### src/rtl/seq_detect_pkg.sv
// Shared constants and elaboration-time helpers for the Moore sequence detector.
package seq_detect_pkg;

    localparam int unsigned MAX_PAT_LEN = 16;

    // Width of a state register holding values 0..pat_len.
    function automatic int unsigned state_width(input int unsigned pat_len);
        return $clog2(pat_len + 1);
    endfunction

    // i-th received bit of the pattern (i = 0 is the first bit on the wire).
    function automatic logic pat_bit(input logic [MAX_PAT_LEN-1:0] pat,
                                     input int unsigned len,
                                     input int unsigned i);
        return 1'(pat >> (len - 1 - i));
    endfunction

    // Longest proper prefix of the first k pattern bits that is also a suffix of them.
    function automatic int unsigned fail_of(input logic [MAX_PAT_LEN-1:0] pat,
                                            input int unsigned len,
                                            input int unsigned k);
        logic ok;
        if (k <= 1) return 0;
        for (int unsigned l = k - 1; l >= 1; l--) begin
            ok = 1'b1;
            for (int unsigned j = 0; j < l; j++) begin
                if (pat_bit(pat, len, j) != pat_bit(pat, len, k - l + j)) ok = 1'b0;
            end
            if (ok) return l;
        end
        return 0;
    endfunction

    // Next state after receiving bit b in state k; a full match restarts from
    // its failure value when overlapping, from zero otherwise.
    function automatic int unsigned next_state(input logic [MAX_PAT_LEN-1:0] pat,
                                               input int unsigned len,
                                               input bit overlap,
                                               input int unsigned k,
                                               input logic b);
        int unsigned s;
        s = k;
        if (s == len) s = overlap ? fail_of(pat, len, len) : 0;
        for (int unsigned it = 0; it <= MAX_PAT_LEN; it++) begin
            if (pat_bit(pat, len, s) == b) return s + 1;
            if (s == 0) return 0;
            s = fail_of(pat, len, s);
        end
        return 0;
    endfunction

endpackage

### src/rtl/seq_detect_moore_sat_counter.sv
// Saturating up-counter with synchronous clear and a registered saturation flag.
module sat_counter #(
    parameter int unsigned W = 8
) (
    input  logic         clk,
    input  logic         rst,
    input  logic         clr,
    input  logic         inc,
    output logic [W-1:0] cnt,
    output logic         sat
);

    logic [W-1:0] cnt_q, cnt_d;
    logic         sat_q;

    // Next count: clear wins, otherwise increment until all ones.
    always_comb begin
        cnt_d = cnt_q;
        if (clr) begin
            cnt_d = '0;
        end else if (inc && (cnt_q != {W{1'b1}})) begin
            cnt_d = cnt_q + W'(1);
        end
    end

    // Count and saturation flag registers.
    always_ff @(posedge clk or negedge rst) begin
        if (!rst) begin
            cnt_q <= '0;
            sat_q <= 1'b0;
        end else begin
            cnt_q <= cnt_d;
            sat_q <= &cnt_d;
        end
    end

    assign cnt = cnt_q;
    assign sat = sat_q;

endmodule

### src/rtl/seq_detect_moore.sv
// Moore serial pattern detector with KMP transitions and a saturating match count.
module seq_detect_moore
    import seq_detect_pkg::*;
#(
    parameter int unsigned            PAT_LEN = 4,
    parameter logic [PAT_LEN-1:0]     PATTERN = 4'b1011,
    parameter bit                     OVERLAP = 1'b0,
    parameter int unsigned            CNT_W   = 8
) (
    input  logic             clk,
    input  logic             rst,
    input  logic             clr,
    input  logic             in_valid,
    input  logic             in,
    output logic             det,
    output logic [CNT_W-1:0] match_cnt,
    output logic             cnt_sat
);

    localparam int unsigned               SW      = state_width(PAT_LEN);
    localparam logic [MAX_PAT_LEN-1:0]    PAT_EXT = MAX_PAT_LEN'(PATTERN);

    logic [SW-1:0] st_q, st_d;
    logic [SW-1:0] st_nxt_c;
    logic          inc_c;
    logic [SW-1:0] nxt0 [PAT_LEN+1];
    logic [SW-1:0] nxt1 [PAT_LEN+1];

    // Constant transition table, folded at elaboration.
    for (genvar k = 0; k <= PAT_LEN; k++) begin : g_nxt
        assign nxt0[k] = SW'(next_state(PAT_EXT, PAT_LEN, OVERLAP, k, 1'b0));
        assign nxt1[k] = SW'(next_state(PAT_EXT, PAT_LEN, OVERLAP, k, 1'b1));
    end

    // State register.
    always_ff @(posedge clk or negedge rst) begin
        if (!rst) begin
            st_q <= '0;
        end else begin
            st_q <= st_d;
        end
    end

    // Next state and match-count strobe; clear discards the sampled bit.
    always_comb begin
        st_nxt_c = in ? nxt1[st_q] : nxt0[st_q];
        st_d     = st_q;
        inc_c    = 1'b0;
        if (clr) begin
            st_d = '0;
        end else if (in_valid) begin
            st_d  = st_nxt_c;
            inc_c = (st_nxt_c == SW'(PAT_LEN));
        end
    end

    // Moore output decoded from the state register only.
    always_comb begin
        det = 1'b0;
        if (st_q == SW'(PAT_LEN)) det = 1'b1;
    end

    sat_counter #(
        .W (CNT_W)
    ) u_cnt (
        .clk (clk),
        .rst (rst),
        .clr (clr),
        .inc (inc_c),
        .cnt (match_cnt),
        .sat (cnt_sat)
    );

endmodule

### config.mk
export PLATFORM = ihp-sg13g2
export DESIGN_NAME = seq_detect_moore
export DESIGN_NICKNAME = d
export VERILOG_FILES = /design/src/rtl/seq_detect_pkg.sv /design/src/rtl/seq_detect_moore_sat_counter.sv /design/src/rtl/seq_detect_moore.sv
export SDC_FILE = /design/constraint.sdc
export NUM_CORES = 1
export LEC_CHECK = 0
export ABC_AREA = 1
export BUFFER_PORTS_ARGS = -buffer_cell sg13g2_buf_2
export CAP_MARGIN = 20
export CORE_AREA = 25 25 88 91
export CTS_BUF_LIST = sg13g2_buf_4 sg13g2_buf_8
export DETAILED_ROUTE_END_ITERATION = 10
export DIE_AREA = 0 0 113 116
export SYNTH_ARGS = -nofsm -noshare
export SYNTH_HDL_FRONTEND = slang
export SYNTH_SLANG_ARGS = --single-unit
### constraint.sdc
create_clock -name clk -period 3.1 [get_ports clk]
set_input_delay 0.465 -clock clk [delete_from_list [all_inputs] [get_ports clk]]
set_output_delay 0.465 -clock clk [all_outputs]
set_load 0.05 [all_outputs]
==> results of run 1 <==
worst min-delay path: stages, from the launching register on:
cell	delay, ns
dfrbpq_1	0.19
inv_1	0.04
a21oi_1	0.05
sequential cells by signal, indices dropped and copies added, names as in the netlist:
register and cells:
st_q 3, u_cnt.cnt 8, u_cnt.sat 1
area by class of cell:
cell class,count,area [µm²]
Sequential cell,12,588
Fill cell,282,2690
Multi-Input combinational cell,52,457
Clock buffer,3,43.5
Inverter,18,102
Timing Repair Buffer,15,134
stage by stage:
stage	power (W)	instances
floorplan	0.000217	82
global placement	0.000223	97
detailed placement	0.000223	97
CTS	0.000289	100
global route	0.000295	100
finish	0.000287	100
worst max-delay path by stage:
stage | startpoint | cells past startpoint | endpoint
6_report | clr | 10 | u_cnt.sat
5_1_grt | clr | 10 | u_cnt.sat
4_1_cts | clr | 9 | u_cnt.sat
3_5_place_dp | clr | 10 | u_cnt.sat
3_3_place_gp | clr | 9 | u_cnt.sat
2_1_floorplan | in | 10 | u_cnt.sat
routing by layer:
metal	wire length, µm	vias to the layer above
Metal5	0	-
Metal4	17	0
Metal3	912	6
Metal2	1170	250
Metal1	-	308
cell usage in the layout (no fill, tap or decap), drive strengths merged:
cell    count
nand3       8
nor3        5
nand2b      1
a21oi       5
nor2b       3
nand2      10
and2        1
buf        18
nand4       2
inv        18
nor2       12
dfrbpq     12
o21ai       5
power breakdown:
| part | internal, W | switching, W |
|---|---|---|
| clock | 0.0000356 | 0.0000304 |
| sequential | 0.000210 | 0.000000613 |
| combinational | 0.00000300 | 0.00000669 |
cell families after synthesis:
group                  after synthesis  synth area share
buffers and inverters               18            0.0886
AOI/OAI and AO/OA                   10            0.0791
DFF                                 12             0.513
and+or+nand+nor                     42             0.320
==> impl_results.md, run 1 <==
- HP Start: u_cnt.cnt[5]
- CP max stage delay: 0.20 ns
- Metal4 Track Usage GR: 0
- Total global routing overflow: 0
- Top_reg_cell synth: dfrbpq_1
- Synth area leaders: dfrbpq_1 (51%), inv_1 (7.6%), nand2_1 (6.3%), nand3_1 (6.3%), nor2_1 (5.7%)
- Cell chain of the critical path: buf_2 > nor2_2 > nand2_1 > nor2_2 > nand3_1 > nor2_1 > nand2b_1 > nand2_1 > nor2_2 > nor2b_1
- Synth Instances: 82
- Syn Area/Cell: 14.0 µm²
- Routability Congestion: 0.519
- Num ports: 15
- Cell Area, Placed: 1280 µm²
- Die width: 113 µm
- Reg-to-Reg Start: st_q[2]
- Worst skew pair latency: 0.17 ns
- Syn_nets: 87
- Post-synthesis cell area: 1150 µm²
- Setup violators final: 0
- Startpoint Class: primary input
- Final count of pins violating max slew: 0
- CTS HTree Levels: 1
- Slowest-stage cell, CP: nand3_1
- Skew final: 0.00484 ns
- 1st-pass router iterations: 4
- GRT Resource Usage Total: 0.0239
- Leak pwr: 169 nW
- PortBufs: 14
- Nets@finish: 107
- CTS tree: built
- CTS buffer count: 3
- Post-DP HPWL: 1800 µm
- Cell with the most instances after synthesis: inv_1
- Diode count: 0
- Synth area leader: dfrbpq_1
- Type of the worst setup path: in -> reg
- Post-route minimum period: 1.36 ns
- Final WL: 2100 µm
- Antenna violations before repair: 0
- Unique masters post-synth: 16
- Average wire per standard cell: 21.0 µm
- Worst Hold Path EP: u_cnt.cnt[5]
- Yosys warnings: 1
- # clock sinks: 12
- Worst hold slack: 0.306 ns
- N_taps: 0
- IR drop worst, VDD: 0.955 mV
- Core area: 4010 µm²
- P per Cell Area: 216 nW/µm²
- CTS Hold Bufs: 0
- CP arrival: 1.41 ns
- Largest net degree at the start of global routing: 8
- Post-place setup slack: 1.57 ns
- Worst reg2reg path depth: 9
- CP delay by family, top: simple AND/OR/NAND/NOR gates
- Final period util: 0.437
- Clk buf depth: 2
- DRT antenna net count: 0
- CP max FO: 7
- Max-fanout violation count: 0
- CTS clk-pin slew, worst paths: 0.04 ns
- Worst Setup End Kind: flip-flop
- RSZ-0062 raised after global routing: no
- Max Cap Viol: 0
- Top cell type's share of synthesized area: 0.513
- R2R Path End: u_cnt.sat
- Hold depth: 2
- Setup ws final: 1.74 ns
- 1st-iter DRT viols: 38
- Reg2reg setup slack: 1.89 ns
- Die H: 116 µm
- Tightest Hold Check Type: reg -> reg
- Share of cells above drive strength 1: 0.240
- Most Used Layer, Global Route: Metal2
- Fin area: 1320 µm²
- Global-route wire length before repair: 3460 µm
- Initial core utilization: 0.286
- Synthesis-to-layout area growth: 15.5%
- Final hold vios: 0
- DIE AREA: 13100 µm²
- Slew of the pin with the lowest slew margin: 0.201 ns
- Post-synthesis sequential area ratio: 0.513
- WP buf/inv: 1
- Data required time of the critical path: 3.16 ns
- CP most frequent cell: nor2_2
- Rows: 17
- Vias post-DR: 564
- Synth Register Bits: 12
- Grt Metal2 use: 0.0643
- Metal3 Resource Use GR: 0.0342
- Synth top cells by count: inv_1 (16), dfrbpq_1 (12), nand2_1 (10)
- Vias in the first global route: 531
- Status: finished clean
- CTS Root Cell: buf_4
- Post CTS Setup Buffer Count: 0
- DRC violations left: 0
- Slew headroom: 0.920
- TNS Setup: 0 ns
- Via density: 5.64
- Fmax: 0.738 GHz
- Final core occ: 0.330
- PostCTS Resize Cnt: 0
(Power assumes the default switching activity.)
==> run 2, diff against run 1 <==
==> constraint.sdc (replaced) <==
create_clock -name clk -period 1.3 [get_ports clk]
set_input_delay 0.195 -clock clk [delete_from_list [all_inputs] [get_ports clk]]
set_output_delay 0.195 -clock clk [all_outputs]
set_load 0.05 [all_outputs]
==> impl_results.md, run 2 (synthesis gave the netlist of run 1 again) <==
- Commonest cells after routing, fill and taps aside: inv_1 (16), buf_2 (14), dfrbpq_1 (12), nand2_1 (10), nor2_1 (9) (unchanged)
- Num ports: 15 (unchanged)
- Final WL: 2220 µm (was 2100 µm)
- IR drop worst, VDD: 3.99 mV (was 0.955 mV)
- Data required time of the critical path: 1.34 ns (was 3.16 ns)
- # clock sinks: 12 (unchanged)
- Worst Setup End Kind: flip-flop (unchanged)
- CTS Hold Bufs: 0 (unchanged)
- Cell chain of the critical path: inv_2 > nand3_1 > nor2_2 > nand3_1 > buf_1 > nor3_2 > nor2_1 > nor2_2 > nor2b_1 (was buf_2 > nor2_2 > nand2_1 > nor2_2 > nand3_1 > nor2_1 > nand2b_1 > nand2_1 > nor2_2 > nor2b_1)
- DRT antenna net count: 0 (unchanged)
- GRT Resource Usage Total: 0.0250 (was 0.0239)
- CP max stage delay: 0.20 ns (about the same)
- Largest net degree at the start of global routing: 8 (unchanged)
- Setup violators final: 0 (unchanged)
- Final period util: 0.892
- Die H: 116 µm (unchanged)
- Rows: 17 (unchanged)
- CP delay by family, top: simple AND/OR/NAND/NOR gates (unchanged)
- Sequential Area: 588 µm² (unchanged)
- Total power: 0.000690 W (was 0.000287 W)
- Initial core utilization: 0.286 (unchanged)
- Slew headroom: 0.920 (about the same)
- CTS buffer count: 3 (unchanged)
- 1st-iter DRT viols: 57 (was 38)
- Setup ws final: 0.141 ns (was 1.74 ns)
- Post-place setup slack: 0.0460 ns (was 1.57 ns)
- CP max FO: 4 (was 7)
- Status: finished clean (unchanged)
- Vias post-DR: 608 (was 564)
- Final count of pins violating max slew: 0 (unchanged)
- P per Cell Area: 502 nW/µm² (was 216 nW/µm²)
- Total global routing overflow: 0 (unchanged)
- Average wire per standard cell: 20.7 µm (was 21.0 µm)
- CTS Root Cell: buf_4 (unchanged)
- Most common cell after layout, fill and taps aside: inv_1 (unchanged)
- DIE AREA: 13100 µm² (unchanged)
- Nets@finish: 114 (was 107)
- Area of the multi-input gates: 457 µm² (unchanged)
- Via density: 5.68 (was 5.64)
- CTS clk-pin slew, worst paths: 0.05 ns (was 0.04 ns)
- Startpoint Class: flip-flop (was primary input)
- N_taps: 0 (unchanged)
- Die width: 113 µm (unchanged)
- Synthesis-to-layout area growth: 19.9% (was 15.5%)
- Global-route wire length before repair: 3610 µm (was 3460 µm)
- PortBufs: 14 (unchanged)
- CTS HTree Levels: 1 (unchanged)
- Final hold vios: 0 (unchanged)
- CTS tree: built (unchanged)
- Fmax: 0.863 GHz
- Tightest Hold Check Type: in -> reg (was reg -> reg)
- Core area: 4010 µm² (unchanged)
- Fill cell count: 278 (was 282)
- Post-DP HPWL: 1810 µm (was 1800 µm)
- Vias in the first global route: 584 (was 531)
- CP arrival: 1.20 ns (was 1.41 ns)
- Max-fanout violation count: 0 (unchanged)
- Post-route minimum period: 1.16 ns
- DRC violations left: 0 (unchanged)
- Slowest-stage cell, CP: dfrbpq_1 (was nand3_1)
- Leak pwr: 167 nW (was 169 nW)
- Max Cap Viol: 0 (unchanged)
- Routability Congestion: 0.516 (was 0.519)
- Clk buf depth: 2 (unchanged)
- Worst skew pair latency: 0.17 ns (about the same)
- Share of cells above drive strength 1: 0.224 (was 0.240)
- Number of flip-flops under the largest register name: 8 (unchanged)
- Fin area: 1380 µm² (was 1320 µm²)
- Skew final: 0.00783 ns (was 0.00484 ns)
- Type of the worst setup path: reg -> reg (was in -> reg)
- Cell Area, Placed: 1300 µm² (was 1280 µm²)
- WP buf/inv: 2 (was 1)
- Slew of the pin with the lowest slew margin: 0.202 ns (was 0.201 ns)
- 1st-pass router iterations: 4 (unchanged)
- Antenna violations before repair: 0 (unchanged)
- Diode count: 0 (unchanged)
run 2: cell types whose count changed in the layout (fill, tap and decap cells not counted):
| cell | before | now |
|---|---|---|
| buf_1 | 1 | 8 |
run 2: power breakdown:
part / internal, W / total (W) / switching [W]
Combinational: 0.00000760 / 0.0000238 / 0.0000162
Sequential: 0.000500 / 0.000502 / 0.00000156
Clock: 0.0000850 / 0.000164 / 0.0000788
Total: 0.000593 / 0.000690 / 0.0000965
run 2: area by class of cell:
cell class	count	area share
Clock buffer	3	0.0317
Timing Repair Buffer	22	0.135
Inverter	18	0.0739
Sequential cell	12	0.427
Multi-Input combinational cell	52	0.332
run 2: final timing paths:
path | start | end | slack (ns) | cells past startpoint
setup reg to reg | st_q[2] | u_cnt.sat | 0.14 | 9
min in group asynchronous | rst | u_cnt.cnt[1] | 0.24 | 1
max in group asynchronous | rst | st_q[1] | 0.78 | 2
hold / removal | in_valid | st_q[0] | 0.23 | 3
setup / recovery | st_q[2] | u_cnt.sat | 0.14 | 9
hold reg to reg | u_cnt.cnt[5] | u_cnt.cnt[5] | 0.32 | 2
run 2: worst min-delay path, stage by stage:
cell	delay, ns
buf_2	0.07
nand3_1	0.05
o21ai_1	0.05
run 2: routing by layer:
metal | up-vias | global-route usage | routed length, µm
Metal4 | 0 | 0.000703 | 28
Metal5 | - | 0 | 0
Metal3 | 11 | 0.0378 | 976
Metal1 | 324 | - | -
Metal2 | 273 | 0.0640 | 1210
run 2: repair_timing:
action,CTS,global route
resized for setup,0,0
setup buffers,0,5
endpoints found under the setup margin,0,3
run 2: stage by stage:
step | TNS, ns | util | std cells | hold WS (ns)
4_1_cts | 0 | 0.334 | 102 | 0.223
3_3_place_gp | 0 | 0.323 | 99 | 0.299
2_1_floorplan | 0 | - | 82 | 0.248
5_1_grt | -0.000493 | 0.343 | 107 | 0.223
6_report | 0 | 0.343 | 107 | 0.226
3_5_place_dp | 0 | 0.323 | 99 | 0.312
==> run 3, diff against run 2 <==
--- a/config.mk
+++ b/config.mk
@@ -6,12 +6,13 @@
 export NUM_CORES = 1
 export LEC_CHECK = 0
 export ABC_AREA = 1
-export BUFFER_PORTS_ARGS = -buffer_cell sg13g2_buf_2
 export CAP_MARGIN = 20
 export CORE_AREA = 25 25 88 91
 export CTS_BUF_LIST = sg13g2_buf_4 sg13g2_buf_8
 export DETAILED_ROUTE_END_ITERATION = 10
 export DIE_AREA = 0 0 113 116
+export DONT_BUFFER_PORTS = 1
 export SYNTH_ARGS = -nofsm -noshare
 export SYNTH_HDL_FRONTEND = slang
+export SYNTH_HIERARCHICAL = 1
 export SYNTH_SLANG_ARGS = --single-unit
==> impl_results.md, run 3 <==
- Status: finished clean (unchanged)
- Nets@finish: 106 (was 114)
- Skew final: 0.00140 ns (was 0.00783 ns)
- Yosys warnings: 4 (was 1)
- Syn_nets: 88 (was 87)
- Synthesis-to-layout area growth: 12.4% (was 19.9%)
- CP delay by family, top: simple AND/OR/NAND/NOR gates (unchanged)
- DRC violations left: 0 (unchanged)
- Average wire per standard cell: 22.7 µm (was 20.7 µm)
- Rows: 17 (unchanged)
- CTS Root Cell: buf_4 (unchanged)
- CTS buffer count: 3 (unchanged)
- Post-synthesis sequential area ratio: 0.492 (was 0.513)
- IR drop worst, VDD: 2.73 mV (was 3.99 mV)
- Top_reg_cell synth: dfrbpq_1 (unchanged)
- Worst reg2reg path depth: 9 (unchanged)
- Slew of the pin with the lowest slew margin: 0.257 ns (was 0.202 ns)
- DRT antenna net count: 0 (unchanged)
- WP buf/inv: 1 (was 2)
- Syn Area/Cell: 14.4 µm² (was 14.0 µm²)
- PortBufs: 0 (was 14)
- Synth Instances: 83 (was 82)
- Vias post-DR: 574 (was 608)
- Clk buf depth: 2 (unchanged)
- Slew headroom: 0.898 (was 0.920)
- Placed cell count: 93 (was 99)
- Commonest cells after routing, fill and taps aside: nand2_1 (13), buf_1 (12), inv_1 (11), dfrbpq_1 (11), nand3_1 (10) (was inv_1 (16), buf_2 (14), dfrbpq_1 (12), nand2_1 (10), nor2_1 (9))
- Total power: 0.000676 W (was 0.000690 W)
- P per Cell Area: 503 nW/µm² (was 502 nW/µm²)
- Leak pwr: 169 nW (was 167 nW)
- R2R Path End: u_cnt/sat (was u_cnt.sat)
- Antenna violations before repair: 0 (unchanged)
- # clock sinks: 12 (unchanged)
- Global-route wire length before repair: 3500 µm (was 3610 µm)
- Synth area leaders: dfrbpq_1 (49%), nand2_1 (7.9%), nand3_1 (7.6%), inv_1 (5.0%), nor2_2 (4.6%) (was dfrbpq_1 (51%), inv_1 (7.6%), nand2_1 (6.3%), nand3_1 (6.3%), nor2_1 (5.7%))
- Die H: 116 µm (unchanged)
- Diode count: 0 (unchanged)
- Max-fanout violation count: 0 (unchanged)
- GRT Resource Usage Total: 0.0250 (unchanged)
- Die width: 113 µm (unchanged)
- Startpoint Class: flip-flop (unchanged)
- Number of flip-flops under the largest register name: 8 (unchanged)
- Total global routing overflow: 0 (unchanged)
- Cell with the most instances after synthesis: nand2_1 (was inv_1)
- CP max FO: 8 (was 4)
- Tightest Hold Check Type: in -> reg (unchanged)
- 1st-iter DRT viols: 17 (was 57)
- Synth top cells by count: nand2_1 (13), dfrbpq_1 (12), inv_1 (11) (was inv_1 (16), dfrbpq_1 (12), nand2_1 (10))
- CTS HTree Levels: 1 (unchanged)
- Max Cap Viol: 0 (unchanged)
- Reg2reg setup slack: 0.11 ns (was 0.14 ns)
- Fmax: 0.840 GHz (was 0.863 GHz)
- CP arrival: 1.25 ns (was 1.20 ns)
- Unique masters post-synth: 19 (was 16)
- Worst hold slack: 0.0764 ns (was 0.226 ns)
- Vias in the first global route: 576 (was 584)
- Slowest-stage cell, CP: dfrbpq_1 (unchanged)
- CTS clk-pin slew, worst paths: 0.04 ns (was 0.05 ns)
- Share of cells above drive strength 1: 0.212 (was 0.224)
- Routability Congestion: 0.470 (was 0.516)
- Largest net degree at the start of global routing: 13 (was 8)
- Levels on crit path: 9 (unchanged)
- Final count of pins violating max slew: 0 (unchanged)
- Fill cell count: 272 (was 278)
- Final WL: 2250 µm (was 2220 µm)
- Setup ws final: 0.110 ns (was 0.141 ns)
- Num ports: 15 (unchanged)
- Initial core utilization: 0.298 (was 0.286)
- Worst skew pair latency: 0.17 ns (about the same)
- CTS Hold Bufs: 0 (unchanged)
- Via density: 5.80 (was 5.68)
- Setup violators final: 0 (unchanged)
- N_taps: 0 (unchanged)
- Final hold vios: 0 (unchanged)
- CP most frequent cell: nand3_1
- DIE AREA: 13100 µm² (unchanged)
- Most common cell after layout, fill and taps aside: nand2_1 (was inv_1)
- CP max stage delay: 0.22 ns (was 0.20 ns)
- Post-route insts no fill: 99 (was 107)
- Synth area leader: dfrbpq_1 (unchanged)
- Post-route minimum period: 1.19 ns (was 1.16 ns)
- Final period util: 0.916 (was 0.892)
- Post-place setup slack: 0.0835 ns (was 0.0460 ns)
- Reg-to-Reg Start: st_q[1] (was st_q[2])
- CTS tree: built (unchanged)
- Top cell type's share of synthesized area: 0.492 (was 0.513)
- TNS Setup: 0 ns (unchanged)
- Data required time of the critical path: 1.36 ns (was 1.34 ns)
- Cell chain of the critical path: nand3_1 > nor2_1 > buf_2 > nand3_1 > nor3_2 > nor2b_1 > nor2b_2 > nand2_2 > nor2_2 (was inv_2 > nand3_1 > nor2_2 > nand3_1 > buf_1 > nor3_2 > nor2_1 > nor2_2 > nor2b_1)
- Type of the worst setup path: reg -> reg (unchanged)
- Crit path from: st_q[1] (was st_q[2])
- 1st-pass router iterations: 4 (unchanged)
- Setup crit end: u_cnt/sat (was u_cnt.sat)
- Synth Register Bits: 12 (unchanged)
- Post-synthesis cell area: 1200 µm² (was 1150 µm²)
- Core area: 4010 µm² (unchanged)
- Post-DP HPWL: 1810 µm (about the same)
- Worst Setup End Kind: flip-flop (unchanged)
[run 3: changes by cell type in the layout (fill, tap and decap cells not counted), moves of 4 or more]
cell / delta
nor2_1: -4
buf_1: +4
inv_1: -5
nand2_2: +4
buf_2: -13
[run 3: layer usage]
metal   vias to the layer above  GRT usage  routed length [µm]
Metal2                      267     0.0612                1310
Metal5                        -          0                   0
Metal1                      307          -                   -
Metal4                        0          0                   0
Metal3                        0     0.0406                 940
[run 3: cells by family after synthesis]
group | count (synthesis) | synth area share
buf+inv | 14 | 0.0713
simple gates | 52 | 0.399
compound gates | 5 | 0.0379
flops | 12 | 0.492
[run 3: repair_timing]
action / in CTS / in global routing
setup endpoints to repair: 0 / 1
gates resized for setup: 0 / 2
setup buffers: 0 / 3
[run 3: worst min path at each step]
| stage | end | from | slack (ns) | depth (start not counted) |
|---|---|---|---|---|
| after floorplan | u_cnt/cnt[7] | clr | 0.25 | 1 |
| after global placement | u_cnt/cnt[7] | clr | 0.26 | 1 |
| after detailed placement | u_cnt/cnt[7] | clr | 0.26 | 1 |
| after CTS | u_cnt/cnt[7] | clr | 0.07 | 1 |
| after global routing | u_cnt/cnt[7] | clr | 0.06 | 1 |
| final | u_cnt/cnt[7] | clr | 0.08 | 1 |
[run 3: cell type report]
class | count | area, µm² | share of cell area
Clock buffer | 3 | 43.5 | 0.0324
Inverter | 14 | 85.3 | 0.0634
Multi-Input combinational cell | 57 | 530 | 0.394
Sequential cell | 12 | 590 | 0.439
Timing Repair Buffer | 13 | 96.2 | 0.0715
[run 3: worst register-to-register path, stage by stage, from the launching register on]
cell      delay [ns]
dfrbpq_1        0.22
nand3_1         0.14
nor2_1          0.08
buf_2           0.12
nand3_1         0.15
nor3_2          0.14
nor2b_1         0.06
nor2b_2         0.06
nand2_2         0.06
nor2_2          0.05
[run 3: report_power, final]
part            total, W  switching (W)  internal [W]
clock           0.000161      0.0000764     0.0000849
combinational  0.0000112     0.00000610    0.00000504
sequential      0.000504     0.00000199      0.000502
total           0.000676      0.0000845      0.000592
[run 3: metrics by stage]
stage	instance area, µm²	util
finish	1340	0.335
global route	1340	0.335
CTS	1310	0.328
detailed placement	1270	0.317
global placement	1270	0.317
floorplan	1200	-
